The PDK used here is ASAP7 with modified .lib files: the timing, capacitance and power values were changed, while the .lef, .gds and wire RC files are unchanged. All results below are for the modified .lib, and differ from what the original PDK gives.

<file path="src/rtl/fifo_serial_tx.sv">
// -----------------------------------------------------------------------------
// fifo_serial_tx
//
// Read-side consumer for the synchronous FIFO. Pops one word at a time and
// sends it on a single serial line as: start bit (0), WIDTH data bits LSB
// first, optional even-parity bit, stop bit (1). A new word is popped only
// from IDLE or at the end of a stop bit, so frames run back-to-back with a
// two-cycle gap (POP, LOAD) when the FIFO stays non-empty.
//
// Parameters
//   WIDTH     data word width (must match the FIFO)
//   BAUD_DIV  clk cycles per serial bit, 1..1024
//
// Ports
//   i_clk            rising-edge clock
//   i_rst_           synchronous active-high reset
//   i_tx_en          permits new frames; a running frame always completes
//   i_fifo_data_out  FIFO read data, valid the cycle after o_fifo_read
//   i_fifo_empty     FIFO empty flag
//   o_fifo_read      one-cycle pop strobe
//   o_tx_serial      serial line, idles high
//   o_tx_busy        high in every state except IDLE
//   o_tx_done        one-cycle pulse after the last stop-bit cycle
//
// Build option
//   FIFO_SERIAL_TX_PARITY_EN  inserts an even-parity bit between the data
//                             bits and the stop bit
//
// state  | meaning
// -------+------------------------------------------------------------
// IDLE   | line high, waiting for tx_en and a non-empty FIFO
// POP    | fifo_read asserted for this single cycle
// LOAD   | FIFO data is valid; capture it into the shift register
// START  | start bit (line low) for BAUD_DIV cycles
// DATA   | shift register LSB on the line, one bit per BAUD_DIV cycles
// PARITY | even parity of the captured word (parity build only)
// STOP   | stop bit (line high) for BAUD_DIV cycles
// -----------------------------------------------------------------------------
module fifo_serial_tx #(
   parameter int WIDTH    = 16,
   parameter int BAUD_DIV = 4
) (
   input  logic             i_clk,
   input  logic             i_rst_,
   input  logic             i_tx_en,
   input  logic [WIDTH-1:0] i_fifo_data_out,
   input  logic             i_fifo_empty,
   output logic             o_fifo_read,
   output logic             o_tx_serial,
   output logic             o_tx_busy,
   output logic             o_tx_done
);

   localparam int BC_W  = (BAUD_DIV > 1) ? $clog2(BAUD_DIV) : 1;
   localparam int BIT_W = $clog2(WIDTH + 1);

   localparam logic [BC_W-1:0]  BAUD_LAST = BC_W'(BAUD_DIV - 1);
   localparam logic [BIT_W-1:0] BIT_LAST  = BIT_W'(WIDTH - 1);

   typedef enum logic [2:0] {
      S_IDLE,
      S_POP,
      S_LOAD,
      S_START,
      S_DATA,
`ifdef FIFO_SERIAL_TX_PARITY_EN
      S_PARITY,
`endif
      S_STOP
   } state_t;

   state_t           r_state;
   logic [WIDTH-1:0] r_shift;
   logic [BC_W-1:0]  r_baud;
   logic [BIT_W-1:0] r_bit;
   logic             r_fifo_read;
   logic             r_tx_serial;
   logic             r_tx_busy;
   logic             r_tx_done;
`ifdef FIFO_SERIAL_TX_PARITY_EN
   logic             r_parity;
`endif

   logic             w_baud_tc;
   logic [BC_W-1:0]  w_baud_nxt;
   logic [WIDTH-1:0] w_shift_nxt;
   logic             w_start_ok;

   // With BAUD_DIV=1 the counter stays at 0 and every cycle is terminal.
   assign w_baud_tc   = (r_baud == BAUD_LAST);
   assign w_baud_nxt  = w_baud_tc ? '0 : r_baud + BC_W'(1);
   assign w_shift_nxt = r_shift >> 1;
   assign w_start_ok  = i_tx_en & ~i_fifo_empty;

   // Outputs are registered alongside the state so each one reflects the
   // state being entered on the same edge.
   always_ff @(posedge i_clk) begin
      if (i_rst_) begin
         r_state     <= S_IDLE;
         r_shift     <= '0;
         r_baud      <= '0;
         r_bit       <= '0;
         r_fifo_read <= 1'b0;
         r_tx_serial <= 1'b1;
         r_tx_busy   <= 1'b0;
         r_tx_done   <= 1'b0;
`ifdef FIFO_SERIAL_TX_PARITY_EN
         r_parity    <= 1'b0;
`endif
      end else begin
         r_fifo_read <= 1'b0;
         r_tx_done   <= 1'b0;
         case (r_state)
            S_IDLE: begin
               r_tx_serial <= 1'b1;
               if (w_start_ok) begin
                  r_state     <= S_POP;
                  r_fifo_read <= 1'b1;
                  r_tx_busy   <= 1'b1;
               end
            end
            S_POP: begin
               r_state <= S_LOAD;
            end
            S_LOAD: begin
               r_shift     <= i_fifo_data_out;
`ifdef FIFO_SERIAL_TX_PARITY_EN
               r_parity    <= ^i_fifo_data_out;
`endif
               r_baud      <= '0;
               r_tx_serial <= 1'b0;
               r_state     <= S_START;
            end
            S_START: begin
               r_baud <= w_baud_nxt;
               if (w_baud_tc) begin
                  r_state     <= S_DATA;
                  r_bit       <= '0;
                  r_tx_serial <= r_shift[0];
               end
            end
            S_DATA: begin
               r_baud <= w_baud_nxt;
               if (w_baud_tc) begin
                  r_shift <= w_shift_nxt;
                  r_bit   <= r_bit + BIT_W'(1);
                  if (r_bit == BIT_LAST) begin
`ifdef FIFO_SERIAL_TX_PARITY_EN
                     r_state     <= S_PARITY;
                     r_tx_serial <= r_parity;
`else
                     r_state     <= S_STOP;
                     r_tx_serial <= 1'b1;
`endif
                  end else begin
                     r_tx_serial <= w_shift_nxt[0];
                  end
               end
            end
`ifdef FIFO_SERIAL_TX_PARITY_EN
            S_PARITY: begin
               r_baud <= w_baud_nxt;
               if (w_baud_tc) begin
                  r_state     <= S_STOP;
                  r_tx_serial <= 1'b1;
               end
            end
`endif
            S_STOP: begin
               r_baud <= w_baud_nxt;
               if (w_baud_tc) begin
                  r_tx_done <= 1'b1;
                  // Back-to-back: pop the next word without passing through IDLE.
                  if (w_start_ok) begin
                     r_state     <= S_POP;
                     r_fifo_read <= 1'b1;
                  end else begin
                     r_state   <= S_IDLE;
                     r_tx_busy <= 1'b0;
                  end
               end
            end
            default: begin
               r_state     <= S_IDLE;
               r_tx_serial <= 1'b1;
               r_tx_busy   <= 1'b0;
            end
         endcase
      end
   end

   assign o_fifo_read = r_fifo_read;
   assign o_tx_serial = r_tx_serial;
   assign o_tx_busy   = r_tx_busy;
   assign o_tx_done   = r_tx_done;

endmodule

</file>
<file path="config.mk">
export PLATFORM = asap7
export DESIGN_NAME = fifo_serial_tx
export DESIGN_NICKNAME = d
export VERILOG_FILES = /design/src/rtl/fifo_serial_tx.sv
export SDC_FILE = /design/constraint.sdc
export NUM_CORES = 1
export LEC_CHECK = 0
export ABC_AREA = 1
export BC_NLDM_LIB_FILES = /design/modified/asap7sc7p5t_AO_RVT_FF_nldm_211120.lib /design/modified/asap7sc7p5t_INVBUF_RVT_FF_nldm_220122.lib /design/modified/asap7sc7p5t_OA_RVT_FF_nldm_211120.lib /design/modified/asap7sc7p5t_SIMPLE_RVT_FF_nldm_211120.lib /design/modified/asap7sc7p5t_SEQ_RVT_FF_nldm_220123.lib
export BUFFER_PORTS_ARGS = -buffer_cell BUFx4_ASAP7_75t_R
export CORE_AREA = 1 1 9.3 9.5
export CORNER = BC
export CTS_CLUSTER_DIAMETER = 5
export CTS_CLUSTER_SIZE = 16
export DETAILED_ROUTE_END_ITERATION = 8
export DIE_AREA = 0 0 10.3 10.5
export SLEW_MARGIN = 20
export SYNTH_ARGS = -nofsm -noshare
export SYNTH_HDL_FRONTEND = slang
export SYNTH_SLANG_ARGS = --single-unit
export TNS_END_PERCENT = 50
</file>
<file path="constraint.sdc">
# times in ps, capacitances in fF
create_clock -name i_clk -period 350 [get_ports i_clk]
set_input_delay 17.5 -clock i_clk [delete_from_list [all_inputs] [get_ports i_clk]]
set_output_delay 17.5 -clock i_clk [all_outputs]
set_load 2 [all_outputs]
</file>
<file path="asap7_excerpts/config.mk">
# From asap7/config.mk (excerpt)
# A value set with ?= is a default, which the design's own settings replace.
export DONT_USE_CELLS          = *x1p*_ASAP7* *xp*_ASAP7*
export DONT_USE_CELLS          += SDF* ICG*
export MIN_ROUTING_LAYER       ?= M2
export MIN_CLK_ROUTING_LAYER   ?= M4
export MAX_ROUTING_LAYER       ?= M7
</file>
<file path="asap7_excerpts/tech.lef">
# From asap7/lef/asap7_tech_1x_201209.lef (excerpt)
LAYER M1
  TYPE ROUTING ;
  DIRECTION VERTICAL ;
  PITCH 0.036 ;
  WIDTH 0.018 ;
END M1
LAYER M2
  TYPE ROUTING ;
  DIRECTION HORIZONTAL ;
  WIDTH 0.018 ;
  PITCH 0.045 0.036 ;
END M2
LAYER M3
  TYPE ROUTING ;
  DIRECTION VERTICAL ;
  PITCH 0.036 ;
  WIDTH 0.018 ;
END M3
LAYER M4
  TYPE ROUTING ;
  DIRECTION HORIZONTAL ;
  PITCH 0.048 ;
  WIDTH 0.024 ;
END M4
LAYER M5
  TYPE ROUTING ;
  DIRECTION VERTICAL ;
  PITCH 0.048 ;
  WIDTH 0.024 ;
END M5
LAYER M6
  TYPE ROUTING ;
  DIRECTION HORIZONTAL ;
  PITCH 0.064 ;
  WIDTH 0.032 ;
END M6
LAYER M7
  TYPE ROUTING ;
  DIRECTION VERTICAL ;
  PITCH 0.064 ;
  WIDTH 0.032 ;
  TYPE ROUTING ;
  DIRECTION VERTICAL ;
END M7
# From asap7/lef/asap7sc7p5t_28_R_1x_220121a.lef (excerpt)
SITE asap7sc7p5t
  CLASS CORE ;
  SIZE 0.054 BY 0.270 ;
END asap7sc7p5t
</file>
<file path="asap7_excerpts/setRC.tcl">
# From asap7/setRC.tcl (excerpt)
# kohm/um and fF/um, for estimates until the routed wires are extracted.
set_layer_rc -layer M2 -resistance 4.62311E-02 -capacitance 1.84542E-01
set_layer_rc -layer M3 -resistance 3.63251E-02 -capacitance 1.53955E-01
set_layer_rc -layer M4 -resistance 2.03083E-02 -capacitance 1.89434E-01
set_layer_rc -layer M5 -resistance 1.93005E-02 -capacitance 1.71593E-01
set_layer_rc -layer M6 -resistance 1.18619E-02 -capacitance 1.76146E-01
set_layer_rc -layer M7 -resistance 1.25311E-02 -capacitance 1.47030E-01
set_wire_rc -signal -resistance 3.23151E-02 -capacitance 1.73323E-01
set_wire_rc -clock -resistance 5.13971E-02 -capacitance 1.44549E-01
</file>
<file path="asap7_excerpts/modified/cells.lib">
/* modified .lib: these are not the original PDK's values */
/* An excerpt, not the whole library; the values are the modified ones that the flow read. It holds,
   for a selection of cell families, the type with the most instances after synthesis of the first
   run. It also covers part of the worst setup path after synthesis of the first run. Delay tables
   are given for some arcs of that path, cut to the rows and columns near its slews and loads.
   Further tables are examples, with their first few index points only. All files have the units and
   conditions of the first. Everything else is left out. */
/* /design/modified/asap7sc7p5t_AO_RVT_FF_nldm_211120.lib (modified) */
library (asap7sc7p5t_AO_RVT_FF_nldm_211120) {
  delay_model : table_lookup;
  capacitive_load_unit (1,ff);
  leakage_power_unit : "1pW";
  time_unit : "1ps";
  voltage_unit : "1V";
  nom_voltage : 0.77;
  lu_table_template (delay_template_7x7_x1) {
    variable_1 : input_net_transition;
    variable_2 : total_output_net_capacitance;
  }
  cell (AO21x1_ASAP7_75t_R) {
    area : 0.08748;
    leakage_power () {
      value : 86.936;
    }
    pin (Y) {
      direction : output;
      function : "(A1 * A2) + (B)";
      max_capacitance : 46.08;
      timing () {
        related_pin : "A1";
        timing_sense : positive_unate;
        timing_type : combinational;
        cell_rise (delay_template_7x7_x1) {
          index_1 ("5, 10");
          index_2 ("0.72, 1.44, 2.88");
          values ( \
            "11.8133, 13.9926, 17.896", \
            "12.6544, 14.8373, 18.7356" \
          );
        }
      }
    }
    pin (A1) {
      direction : input;
      capacitance : 0.663409;
    }
    pin (A2) {
      direction : input;
      capacitance : 0.678565;
    }
    pin (B) {
      direction : input;
      capacitance : 0.678875;
    }
  }
}
/* /design/modified/asap7sc7p5t_INVBUF_RVT_FF_nldm_220122.lib (modified) */
library (asap7sc7p5t_INVBUF_RVT_FF_nldm_211120) {
  lu_table_template (delay_template_7x7_x1) {
    variable_1 : input_net_transition;
    variable_2 : total_output_net_capacitance;
  }
  cell (BUFx2_ASAP7_75t_R) {
    area : 0.0729;
    leakage_power () {
      value : 143.515;
    }
    pin (Y) {
      direction : output;
      function : "A";
      max_capacitance : 92.16;
    }
    pin (A) {
      direction : input;
      capacitance : 0.83094;
    }
  }
  cell (BUFx3_ASAP7_75t_R) {
    area : 0.08748;
    pin (Y) {
      direction : output;
      function : "A";
      max_capacitance : 92.16;
      timing () {
        related_pin : "A";
        timing_sense : positive_unate;
        timing_type : combinational;
        cell_rise (delay_template_7x7_x1) {
          index_1 ("20, 40, 80");
          index_2 ("5.76, 11.52, 23.04");
          values ( \
            "24.2693, 30.5336, 42.7756", \
            "28.632, 35.0061, 47.1939", \
            "34.354, 40.7524, 53.0133" \
          );
        }
      }
    }
    pin (A) {
      direction : input;
      capacitance : 0.998659;
    }
  }
  cell (INVx1_ASAP7_75t_R) {
    area : 0.04374;
    leakage_power () {
      value : 37.8348;
    }
    pin (Y) {
      direction : output;
      function : "!A";
      max_capacitance : 46.08;
    }
    pin (A) {
      direction : input;
      capacitance : 0.916179;
    }
  }
  cell (INVx5_ASAP7_75t_R) {
    area : 0.10206;
    pin (Y) {
      direction : output;
      function : "!A";
      max_capacitance : 184.32;
      timing () {
        related_pin : "A";
        timing_sense : negative_unate;
        timing_type : combinational;
        cell_fall (delay_template_7x7_x1) {
          index_1 ("20, 40, 80");
          index_2 ("5.76, 11.52, 23.04");
          values ( \
            "12.7177, 17.9692, 26.2387", \
            "16.1393, 23.1464, 34.0452", \
            "20.2312, 29.6758, 44.0989" \
          );
        }
      }
    }
    pin (A) {
      direction : input;
      capacitance : 4.32608;
    }
  }
}
/* /design/modified/asap7sc7p5t_OA_RVT_FF_nldm_211120.lib (modified) */
library (asap7sc7p5t_OA_RVT_FF_nldm_211120) {
  lu_table_template (delay_template_7x7_x1) {
    variable_1 : input_net_transition;
    variable_2 : total_output_net_capacitance;
  }
  power_lut_template (power_template_7x7_x1) {
    variable_1 : input_transition_time;
    variable_2 : total_output_net_capacitance;
  }
  cell (OA21x2_ASAP7_75t_R) {
    area : 0.10206;
    leakage_power () {
      value : 119.577;
    }
    pin (Y) {
      direction : output;
      function : "(A1 * B) + (A2 * B)";
      max_capacitance : 92.16;
      timing () {
        related_pin : "A1";
        timing_sense : positive_unate;
        timing_type : combinational;
        cell_rise (delay_template_7x7_x1) {
          index_1 ("10, 20, 40");
          index_2 ("1.44, 2.88");
          values ( \
            "18.635, 21.3931", \
            "21.6881, 24.4178", \
            "26.163, 28.9611" \
          );
        }
      }
      internal_power () {
        related_pin : "B";
        when : "(!A1 * A2)";
        rise_power (power_template_7x7_x1) {
          index_1 ("5, 10");
          index_2 ("1.44, 2.88, 5.76");
          values ( \
            "0.192357, 0.201259, 0.211179", \
            "0.18713, 0.195441, 0.205888" \
          );
        }
      }
    }
    pin (A1) {
      direction : input;
      capacitance : 0.723478;
    }
    pin (A2) {
      direction : input;
      capacitance : 0.758733;
    }
    pin (B) {
      direction : input;
      capacitance : 0.744496;
    }
  }
}
/* /design/modified/asap7sc7p5t_SIMPLE_RVT_FF_nldm_211120.lib (modified) */
library (asap7sc7p5t_SIMPLE_RVT_FF_nldm_250407) {
  lu_table_template (delay_template_7x7) {
    variable_1 : input_net_transition;
    variable_2 : total_output_net_capacitance;
  }
  power_lut_template (power_template_7x7) {
    variable_1 : input_transition_time;
    variable_2 : total_output_net_capacitance;
  }
  cell (AND3x1_ASAP7_75t_R) {
    area : 0.08748;
    cell_leakage_power : 78.6684;
    leakage_power () {
      value : 78.6684;
    }
    pin (Y) {
      direction : output;
      function : "(A * B * C)";
      max_capacitance : 46.08;
      timing () {
        related_pin : "A";
        timing_sense : positive_unate;
        timing_type : combinational;
        cell_rise (delay_template_7x7) {
          index_1 ("5, 10, 20");
          index_2 ("0.72, 1.44");
          values ( \
            "19.0809, 22.1821", \
            "20.6021, 23.686", \
            "23.6175, 26.7175" \
          );
        }
      }
    }
    pin (A) {
      direction : input;
      capacitance : 0.993049;
    }
    pin (B) {
      direction : input;
      capacitance : 0.930919;
    }
    pin (C) {
      direction : input;
      capacitance : 0.981034;
    }
  }
  cell (NAND2x1_ASAP7_75t_R) {
    area : 0.08748;
    cell_leakage_power : 80.3251;
    leakage_power () {
      value : 80.3251;
    }
    pin (Y) {
      direction : output;
      function : "(!A) + (!B)";
      max_capacitance : 46.08;
    }
    pin (A) {
      direction : input;
      capacitance : 1.23004;
    }
    pin (B) {
      direction : input;
      capacitance : 1.23183;
    }
  }
  cell (NAND2x2_ASAP7_75t_R) {
    area : 0.1458;
    pin (Y) {
      direction : output;
      function : "(!A) + (!B)";
      max_capacitance : 92.16;
      timing () {
        related_pin : "B";
        timing_sense : negative_unate;
        timing_type : combinational;
        cell_rise (delay_template_7x7) {
          index_1 ("20, 40");
          index_2 ("5.76, 11.52");
          values ( \
            "22.1209, 32.0421", \
            "29.1443, 40.7727" \
          );
        }
      }
    }
    pin (A) {
      direction : input;
      capacitance : 2.39296;
    }
    pin (B) {
      direction : input;
      capacitance : 2.53281;
    }
  }
  cell (NOR2x1_ASAP7_75t_R) {
    area : 0.08748;
    cell_leakage_power : 54.13;
    leakage_power () {
      value : 54.13;
    }
    pin (Y) {
      direction : output;
      function : "(!A * !B)";
      max_capacitance : 46.08;
      timing () {
        related_pin : "A";
        timing_sense : negative_unate;
        timing_type : combinational;
        cell_rise (delay_template_7x7) {
          index_1 ("20, 40");
          index_2 ("2.88, 5.76, 11.52");
          values ( \
            "15.5631, 22.7462, 36.9361", \
            "18.9197, 27.0979, 41.549" \
          );
        }
      }
      internal_power () {
        related_pin : "B";
        rise_power (power_template_7x7) {
          index_1 ("5, 10");
          index_2 ("0.72, 1.44, 2.88");
          values ( \
            "0.425427, 0.435259, 0.443166", \
            "0.414496, 0.42265, 0.433394" \
          );
        }
      }
    }
    pin (A) {
      direction : input;
      capacitance : 1.56879;
    }
    pin (B) {
      direction : input;
      capacitance : 1.59003;
    }
  }
  cell (OR4x1_ASAP7_75t_R) {
    area : 0.10206;
    cell_leakage_power : 75.1191;
    leakage_power () {
      value : 75.1191;
    }
    pin (Y) {
      direction : output;
      function : "(A) + (B) + (C) + (D)";
      max_capacitance : 46.08;
      timing () {
        related_pin : "A";
        timing_sense : positive_unate;
        timing_type : combinational;
        cell_rise (delay_template_7x7) {
          index_1 ("5, 10, 20");
          index_2 ("0.72, 1.44");
          values ( \
            "10.7739, 12.9985", \
            "12.3133, 14.5406", \
            "14.4354, 16.707" \
          );
        }
      }
    }
    pin (A) {
      direction : input;
      capacitance : 0.670069;
    }
    pin (B) {
      direction : input;
      capacitance : 0.625918;
    }
    pin (C) {
      direction : input;
      capacitance : 0.624581;
    }
    pin (D) {
      direction : input;
      capacitance : 0.643052;
    }
  }
}
/* /design/modified/asap7sc7p5t_SEQ_RVT_FF_nldm_220123.lib (modified) */
library (asap7sc7p5t_SEQ_RVT_FF_nldm_220123) {
  lu_table_template (delay_template_7x7) {
    variable_1 : input_net_transition;
    variable_2 : total_output_net_capacitance;
  }
  power_lut_template (passive_power_template_7x1) {
    variable_1 : input_transition_time;
  }
  cell (DFFHQNx1_ASAP7_75t_R) {
    area : 0.2916;
    leakage_power () {
      value : 186.866;
    }
    pin (QN) {
      direction : output;
      function : "IQN";
      max_capacitance : 46.08;
      timing () {
        related_pin : "CLK";
        timing_sense : non_unate;
        timing_type : rising_edge;
        cell_rise (delay_template_7x7) {
          index_1 ("5, 10");
          index_2 ("5.76, 11.52");
          values ( \
            "57.8474, 75.7207", \
            "59.5944, 77.4824" \
          );
        }
      }
    }
    pin (CLK) {
      direction : input;
      capacitance : 0.626412;
      internal_power () {
        when : "(!D * !QN)";
        fall_power (passive_power_template_7x1) {
          index_1 ("5, 10, 20");
          values ( \
            "0.744537, 0.738527, 0.733178" \
          );
        }
      }
    }
    pin (D) {
      direction : input;
      capacitance : 0.74562;
    }
    ff (IQN,IQNN) {
      clocked_on : "CLK";
      next_state : "!D";
    }
  }
}
</file>
# results with the modified .lib
* Cells and area after synthesis of the first run, for the excerpt's cell types
** Cells by type
- NOR2x1 :: number 36, total area 3.149 um^2
- OA21x2 :: number 35, total area 3.572 um^2
- DFFHQNx1 :: number 30, total area 8.748 um^2
- INVx1 :: number 27, total area 1.181 um^2
- AO21x1 :: number 22, total area 1.925 um^2
- NAND2x1 :: number 11, total area 0.962 um^2
- BUFx2 :: number 4, total area 0.292 um^2
- BUFx3 :: number 3, total area 0.262 um^2
- NAND2x2 :: number 2, total area 0.292 um^2
- AND3x1 :: number 2, total area 0.175 um^2
- INVx5 :: number 1, total area 0.102 um^2
- OR4x1 :: number 1, total area 0.102 um^2
- other types (18) :: number 33, total area 4.432 um^2
- all cells :: number 207, total area 25.194 um^2

* Worst setup path after synthesis of the first run, arc by arc
OpenSTA, ideal clock, no wires.
** Start of the path
- Kind :: register to register
- Clock arrival at the launching flip-flop :: 0.0 ps
** Arcs
- DFFHQNx1 :: arc CLK -> QN, edges rise -> rise, slew at the input 0.0 ps, output load 7.27 fF, cell delay 60.8 ps
- INVx5 :: arc A -> Y, edges rise -> fall, slew at the input 56.5 ps, output load 10.46 fF, cell delay 24.4 ps
- NAND2x2 :: arc B -> Y, edges fall -> rise, slew at the input 31.5 ps, output load 7.35 fF, cell delay 29.2 ps
- NOR2x2 :: arc B -> Y, edges rise -> fall, slew at the input 37.3 ps, output load 6.40 fF, cell delay 19.7 ps
- NOR2x1 :: arc A -> Y, edges fall -> rise, slew at the input 25.3 ps, output load 6.20 fF, cell delay 25.0 ps
- BUFx3 :: arc A -> Y, edges rise -> rise, slew at the input 38.6 ps, output load 7.14 fF, cell delay 29.9 ps
- OA21x2 :: arc A1 -> Y, edges rise -> rise, slew at the input 21.5 ps, output load 0.75 fF, cell delay 20.7 ps
** At the end point
- Data arrival time :: 209.5 ps
- Data required time :: 333.0 ps
- Path slack :: 123.5 ps

# results with the modified .lib
==> impl_metrics.yaml, run 1 <==
placement:
  pre_cts_ws_ps: 83.3
  dpl.hpwl_um: 292
  place_area_um2: 28.3
  port_buffers: 23
  gp_congestion: 0.502
synth:
  yosys.area.top_type: "DFFHQNx1"
  synth_nets: 227
  seq_area_frac_synth_pct: 34.7
  avgSynthCellArea_um2: 0.122
  yosys-top-cells-area: "DFFHQNx1, OA21x2, NOR2x1"
  ys_seq_elements: 30
  synthDistinctLibCells: 30
  yosysWarnings: 1
  synth_top_area_share_pct: 34.7
  synthCells: 207
  syn-cell-area_um2: 25.2
route:
  firstDrtPassIters: 2
  num_vias: 1725
  wl_m3_um: 184
  wl_per_cell_um: 1.36
  wl_m2_um: 183
  vias_per_cell: 5.66
  ant_nets: 0
  drtIter0Drc: 45
  dr_wl_m4_um: 23
  drc: 0
  routed_wl_um: 415
status:
  status: "complete, no violations"
floorplan:
  io_pins: 24
  coreArea_um2: 69.2
  rows: 31
  die_width_um: 10.3
  dieArea_um2: 108
  die_y_um: 10.5
  start_util_pct: 36.4
clock_network:
  hold_buffers: 8
  clk_latency_ps: 49
  cts_tree: "done"
  ctsResizeCount: 0
  clockBufferDepth: 2
  cts.sinks: 30
  numCtsBuffers: 5
  cts_setup_buffers: 0
  cts.clk_slew.worst_paths_ps: 28
  root_buffer: "BUFx2"
  htree_levels: 2
timing:
  fmax_mhz: 3690
  finalSetupViolations: 0
  drv_slew: 0
  relSlewSlack_pct: 38.2
  tns_ps: 0
  finalCritPeriodShare_pct: 77.4
  fin_crit_ps: 271
  hold_viol: 0
  tightest_slew_ps: 198
  clock-skew-final_ps: 3.96
  setup_ws_ps: 79.1
  rsz0062_at_grt: "false"
worst_setup_path:
  crit_chain: "INVx3 -> NAND2x2 -> BUFx3 -> NOR2x1 -> AO21x1 -> OA21x2"
  path_class: "reg2reg"
  critPathSlowestCell: "DFFHQNx1"
  startpoint_type: "register"
  cp.arrival_ps: 321
  required_ps: 400
  critPathMaxFanout: 32
  r2r_slack_ps: 79
  max_stage_delay_ps: 88
  crit_path_end_kind: "register"
layout:
  mostFrequentLayoutCell: "NOR2x1"
  drive_gt1_share_pct: 39.1
  areaGrowthSynthToFinish_pct: 20.0
  final_area_um2: 30.2
  num_antenna_cells: 0
  final_cell_mix: "NOR2x1, OA21x2, DFFHQNx1"
  nets: 262
global_route:
  grt_pass1_vias: 1634
  grt_usage_pct: 5.10
  grt_max_degree: 33
  overflow: 0
  grt_pass1_wl_um: 699
pwr:
  vdd_drop_max_mv: 3.51
  power_density_nw_per_um2: 20600
  p_leak_nw: 21.8
  p_total_w: 0.000624
job:
  maxCapViolations: 0
hold_path:
  hp-class: "in2reg"
## worst max-delay path: cells and delay by family, from the launching register on
family / cells / cell delay, ps
flip-flops: 1 / 88
AND/OR/NAND/NOR: 2 / 47
AO/OA/AOI/OAI: 2 / 37
buffers and inverters: 2 / 82
## path summary, 6_finish.rpt
kind,startpoint,to,cells past startpoint
worst max-delay path,r_state[2]$_SDFFE_PP0P_,r_shift[12]$_SDFFE_PP0P_,6
worst max register to register,r_state[2]$_SDFFE_PP0P_,r_shift[12]$_SDFFE_PP0P_,6
worst min-delay path,i_fifo_empty,o_fifo_read$_SDFF_PP0_,3
worst min register to register,r_bit[4]$_SDFFE_PP0P_,r_bit[4]$_SDFFE_PP0P_,1
## final cells by class
cell class                 count  area (µm²)
clock buffer                   8       0.889
multi-input combinational    137        13.9
inverter                      30        1.41
tap                           62        1.81
timing repair buffer          38        3.46
fill                         371        38.9
sequential                    30        8.75
## layer usage
metal	track usage, %	part of all wire, %	vias to the layer above
M4	1.84	5.5	22
M6	0	0	0
M2	11.6	44	892
M3	9.03	44	69
M7	0	0	-
M5	2.69	5.8	0
M1	-	-	742
## per-stage QoR
step	util, %	hold slack [ps]	std cells
after CTS	43.1	0.214	299
after detailed placement	41.0	41.3	283
after global placement	41.0	41.3	283
final	43.7	2.07	305
after global routing	43.7	0.0612	305
after floorplan	-	33.8	207
## synthesized netlist by cell type
cell	number
NAND2x1	11
OA21x2	35
INVx1	27
AO31x2	1
INVx2	1
AOI221x1	1
BUFx2	4
AND2x2	1
DFFHQNx1	30
NOR3x1	1
NOR2x1	36
OA22x2	1
BUFx3	3
NOR2x2	3
OR4x1	1
AND2x4	1
INVx5	1
AOI22x1	3
AO21x2	1
AO21x1	22
AND3x1	2
BUFx6f	2
OR2x2	1
OAI21x1	7
AOI211x1	1
AOI21x1	5
BUFx12f	1
AO22x1	1
NAND2x2	2
INVx3	1
## sequential cells by signal (all words and copies together), names as in the netlist
register	count
r_shift	16
r_bit	5
r_state	3
r_baud	2
o_fifo_read	1
o_tx_busy	1
o_tx_done	1
o_tx_serial	1
## power by group
part           switching, W  internal [W]  total (W)
Sequential        0.0000464      0.000200   0.000246
Combinational      0.000156      0.000104   0.000260
Clock             0.0000554     0.0000635   0.000119
Total              0.000257      0.000367   0.000624
## cells by family after synthesis
family          Yosys count  synth area share, %
compound gates           78                 33.0
buf+inv                  40                 10.0
flops                    30                 34.7
simple gates             59                 22.2
No activity file was read; power rests on OpenSTA's default activity.
==> run 2: changes to the inputs <==
- clock period: 350 -> 270 ps (I/O delays scaled with it)
# results with the modified .lib
==> impl_metrics.yaml, run 2 (synthesis gave the netlist of run 1 again) <==
route:
  drc: 0
  num_vias: 1754
  vias_per_cell: 5.55
  routed_wl_um: 434
  wl_per_cell_um: 1.37
  drtIter0Drc: 14
  ant_nets: 0
  firstDrtPassIters: 3
layout:
  drive_gt1_share_pct: 41.7
  mostFrequentLayoutCell: "NOR2x1"
  n_fill_cell: 375
  multi_input_area_um2: 13.9
  largestRegisters: "r_shift x16, r_bit x5, r_state x3"
  largest_reg_flops: 16
  final_cell_mix: "NOR2x1, OA21x2, DFFHQNx1"
  areaGrowthSynthToFinish_pct: 23.3
  num_antenna_cells: 0
  top_register: "r_shift"
  ff_latch_area_um2: 8.75
  nets: 273
clock_network:
  htree_levels: 2
  cts.clk_slew.worst_paths_ps: 32
  numCtsBuffers: 5
  ctsResizeCount: 0
  root_buffer: "BUFx2"
  cts_tree: "done"
  clockBufferDepth: 2
  clk_latency_ps: 50
  cts.sinks: 30
timing:
  hold_viol: 0
  fmax_mhz: 4250
  clock-skew-final_ps: 3.96
  drv_slew: 0
  relSlewSlack_pct: 77.8
  rsz0062_at_grt: "false"
  finalCritPeriodShare_pct: 87.2
  tns_ps: 0
  finalSetupViolations: 0
  tightest_slew_ps: 71.1
  setup_ws_ps: 34.5
  fin_crit_ps: 235
worst_setup_path:
  crit_path_end_kind: "register"
  cp.arrival_ps: 276
  required_ps: 311
  cpMostUsedCell: "NOR2x1"
  cpLargestDelayFamily: "simple AND/OR/NAND/NOR gates"
  worst-path-buf-inv: 2
  crit_chain: "NOR2x1 -> INVx2 -> NOR2x2 -> NOR2x1 -> BUFx3 -> OA21x2"
  path_class: "reg2reg"
  critPathSlowestCell: "DFFHQNx1"
  startpoint_type: "register"
  critPathMaxFanout: 11
  max_stage_delay_ps: 61
floorplan:
  coreArea_um2: 69.2
  start_util_pct: 36.4
  rows: 31
  die_y_um: 10.5
  die_width_um: 10.3
  io_pins: 24
  dieArea_um2: 108
global_route:
  grt_usage_pct: 5.28
  grt_use_m2_pct: 11.3
  grt_pass1_vias: 1756
  busiest_layer: "M2"
  use_m3_pct: 10.6
  grt_max_degree: 33
  grt_util_m4_pct: 1.43
  overflow: 0
  grt_pass1_wl_um: 738
job:
  maxCapViolations: 0
pwr:
  vdd_drop_max_mv: 4.97
  p_leak_nw: 23.0
  power_density_nw_per_um2: 26100
status:
  status: "complete, no violations"
hold_path:
  hp-class: "in2reg"
placement:
  port_buffers: 23
  pre_cts_ws_ps: 35.9
  dpl.hpwl_um: 313
  gp_congestion: 0.520
-- run 2: final cells by class --
| type | count | share of cell area (%) |
|---|---|---|
| multi-input combinational | 137 | 44.8 |
| sequential | 30 | 28.2 |
| timing repair buffer | 49 | 14.2 |
| tap | 62 | 5.82 |
| inverter | 30 | 4.55 |
| clock buffer | 7 | 2.21 |
| clock inverter | 1 | 0.282 |
-- run 2: worst paths after layout --
check / from / endpoint / slack (ps) / cells after the start
worst min register to register: r_bit[4]$_SDFFE_PP0P_ / r_bit[4]$_SDFFE_PP0P_ / 43 / 1
worst max-delay path: r_baud[0]$_SDFFE_PP0P_ / r_shift[1]$_SDFFE_PP0P_ / 35 / 6
worst min-delay path: i_rst_ / r_bit[2]$_SDFFE_PP0P_ / 3 / 3
worst max register to register: r_baud[0]$_SDFFE_PP0P_ / r_shift[1]$_SDFFE_PP0P_ / 35 / 6
-- run 2: repair_timing --
action,in CTS,in global routing
setup endpoints to repair,0,0
hold endpoints to repair,25,0
setup buffers,0,0
hold buffers,19,0
-- run 2: metrics by stage --
step,hold slack (ps),std cells,area [µm²],total power [W],utilization (%)
after floorplan,29.8,207,25.2,0.000642,-
after global placement,40.9,289,28.9,0.000675,41.8
after detailed placement,40.5,289,28.9,0.000674,41.8
after CTS,1.21,316,31.1,0.000816,44.9
after global routing,1.20,316,31.1,0.000838,44.9
final,2.80,316,31.1,0.000812,44.9
-- run 2: power breakdown --
part           leakage, nW  total [W]  switching (W)  internal [W]
Clock                0.901   0.000139      0.0000765     0.0000627
Sequential            6.04   0.000312      0.0000536      0.000259
Combinational         16.1   0.000360       0.000214      0.000146
-- run 2: per-layer routing --
metal / wire length [µm] / up-vias
M1: - / 764
M2: 183 / 911
M3: 212 / 55
M4: 17 / 24
M5: 20 / 0
M6: 0 / 0
M7: 0 / -
-- run 2: worst reg2reg max path, stage by stage, from the launching register on --
cell and delay (ps):
DFFHQNx1 61, NOR2x1 32, INVx2 36, NOR2x2 17, NOR2x1 23, BUFx3 33
OA21x2 24
==> run 3: changes to the inputs <==
- BUFFER_PORTS_ARGS: -buffer_cell BUFx4_ASAP7_75t_R -> -buffer_cell BUFx2_ASAP7_75t_R
- CAP_MARGIN: default -> 20
# results with the modified .lib
==> impl_metrics.yaml, run 3 (synthesis gave the netlist of run 1 again) <==
status:
  status: "complete, no violations"
route:
  routed_wl_um: 417
  wl_per_cell_um: 1.32
  drtIter0Drc: 38
  drc: 0
  vias_per_cell: 5.55
  num_vias: 1748
  ant_nets: 0
  firstDrtPassIters: 3
worst_setup_path:
  critPathMaxFanout: 17
  crit_path_end_kind: "register"
  startpoint_type: "register"
  cp.arrival_ps: 271
  required_ps: 312
  path_class: "reg2reg"
pwr:
  combPwrFrac_pct: 43.9
  power_density_nw_per_um2: 26400
  pwr-share-clk_pct: 17.3
  vdd_drop_max_mv: 4.63
  p_sw_w: 0.000343
  p_total_w: 0.000801
  switching_share_pct: 42.8
  pwr-share-seq_pct: 38.8
  p_leak_nw: 21.6
  p_int_w: 0.000458
clock_network:
  numCtsBuffers: 5
  cts_setup_buffers: 0
  cts.sinks: 30
  cts_tree: "done"
  clockBufferDepth: 2
  clk_latency_ps: 51
  htree_levels: 2
  root_buffer: "BUFx2"
  cts.clk_slew.worst_paths_ps: 31
  hold_buffers: 18
  ctsResizeCount: 0
floorplan:
  io_pins: 24
  rows: 31
  dieArea_um2: 108
  start_util_pct: 36.4
  coreArea_um2: 69.2
  die_y_um: 10.5
  die_width_um: 10.3
global_route:
  grt_usage_pct: 5.22
  grt_pass1_vias: 1740
  grt_pass1_wl_um: 729
  overflow: 0
  grt_max_degree: 19
layout:
  largestRegisters: "r_shift x16, r_bit x5, r_state x3"
  num_antenna_cells: 0
  areaGrowthSynthToFinish_pct: 20.4
  largest_reg_flops: 16
  final_area_um2: 30.3
  top_register: "r_shift"
  nets: 272
  final_cell_mix: "BUFx2, NOR2x1, OA21x2"
  drive_gt1_share_pct: 41.5
  mostFrequentLayoutCell: "BUFx2"
timing:
  drv_slew: 0
  hold_viol: 0
  rsz0062_at_grt: "false"
  holdWs_ps: 0.840
  finalSetupViolations: 0
  finalCritPeriodShare_pct: 85.1
  tns_ps: 0
  fmax_mhz: 4350
  setup_ws_ps: 40.2
  fin_crit_ps: 230
  tightest_slew_ps: 90.4
  clock-skew-final_ps: 3.80
  relSlewSlack_pct: 71.8
job:
  maxCapViolations: 0
placement:
  place_area_um2: 28.2
  dpl.hpwl_um: 306
  gp_congestion: 0.505
  pre_cts_ws_ps: 40.4
  port_buffers: 23
hold_path:
  hp-class: "in2reg"
run 3: cell types whose count changed in the layout (fill, tap and decap cells not counted), sizes merged:
cell / before / now
BUF: 56 / 55
run 3: through the flow:
step	util (%)	cells
CTS	43.9	315
finish	43.9	315
global placement	40.8	289
global route	43.9	315
detailed placement	40.8	289
floorplan	-	207
run 3: power groups by stage:
| stage | clock [W] | combinational, W | sequential, W |
|---|---|---|---|
| 3_5_place_dp | 0 | 0.000344 | 0.000318 |
| 2_1_floorplan | 0 | 0.000331 | 0.000310 |
| 5_1_grt | 0.000146 | 0.000369 | 0.000314 |
| 3_3_place_gp | 0 | 0.000345 | 0.000317 |
| 4_1_cts | 0.000141 | 0.000353 | 0.000311 |
| 6_report | 0.000139 | 0.000352 | 0.000310 |
run 3: cell type report:
| type | instances | area, µm² |
|---|---|---|
| Clock inverter | 1 | 0.0875 |
| Fill cell | 386 | 38.8 |
| Inverter | 30 | 1.41 |
| Timing Repair Buffer | 48 | 3.66 |
| Sequential cell | 30 | 8.75 |
| Clock buffer | 7 | 0.685 |
| Tap cell | 62 | 1.81 |
| Multi-Input combinational cell | 137 | 13.9 |
run 3: layer usage:
layer	vias to the layer above	wire length, µm	global-route usage (%)
M7	-	0	0
M6	0	0	0
M5	0	23	2.46
M4	23	25	1.69
M3	64	188	9.93
M2	899	179	11.5
M1	762	-	-
run 3: path summary, 6_finish.rpt:
kind                                 from                        to  slack [ps]  cells past startpoint
setup reg to reg  r_state[1]$_SDFFE_PP0P_  r_shift[15]$_SDFFE_PP0P_          40                      6
hold / removal                    i_tx_en    o_fifo_read$_SDFF_PP0_         0.8                      4
hold reg to reg     r_bit[4]$_SDFFE_PP0P_     r_bit[4]$_SDFFE_PP0P_          43                      1
setup / recovery  r_state[1]$_SDFFE_PP0P_  r_shift[15]$_SDFFE_PP0P_          40                      6
run 3: critical path, cell delays in order, from the launching register on:
cell and delay (ps):
DFFHQNx1 70, INVx5 14, NAND2x2 25, NOR2x2 22, NOR2x1 46, AO22x1 24
AND2x2 17
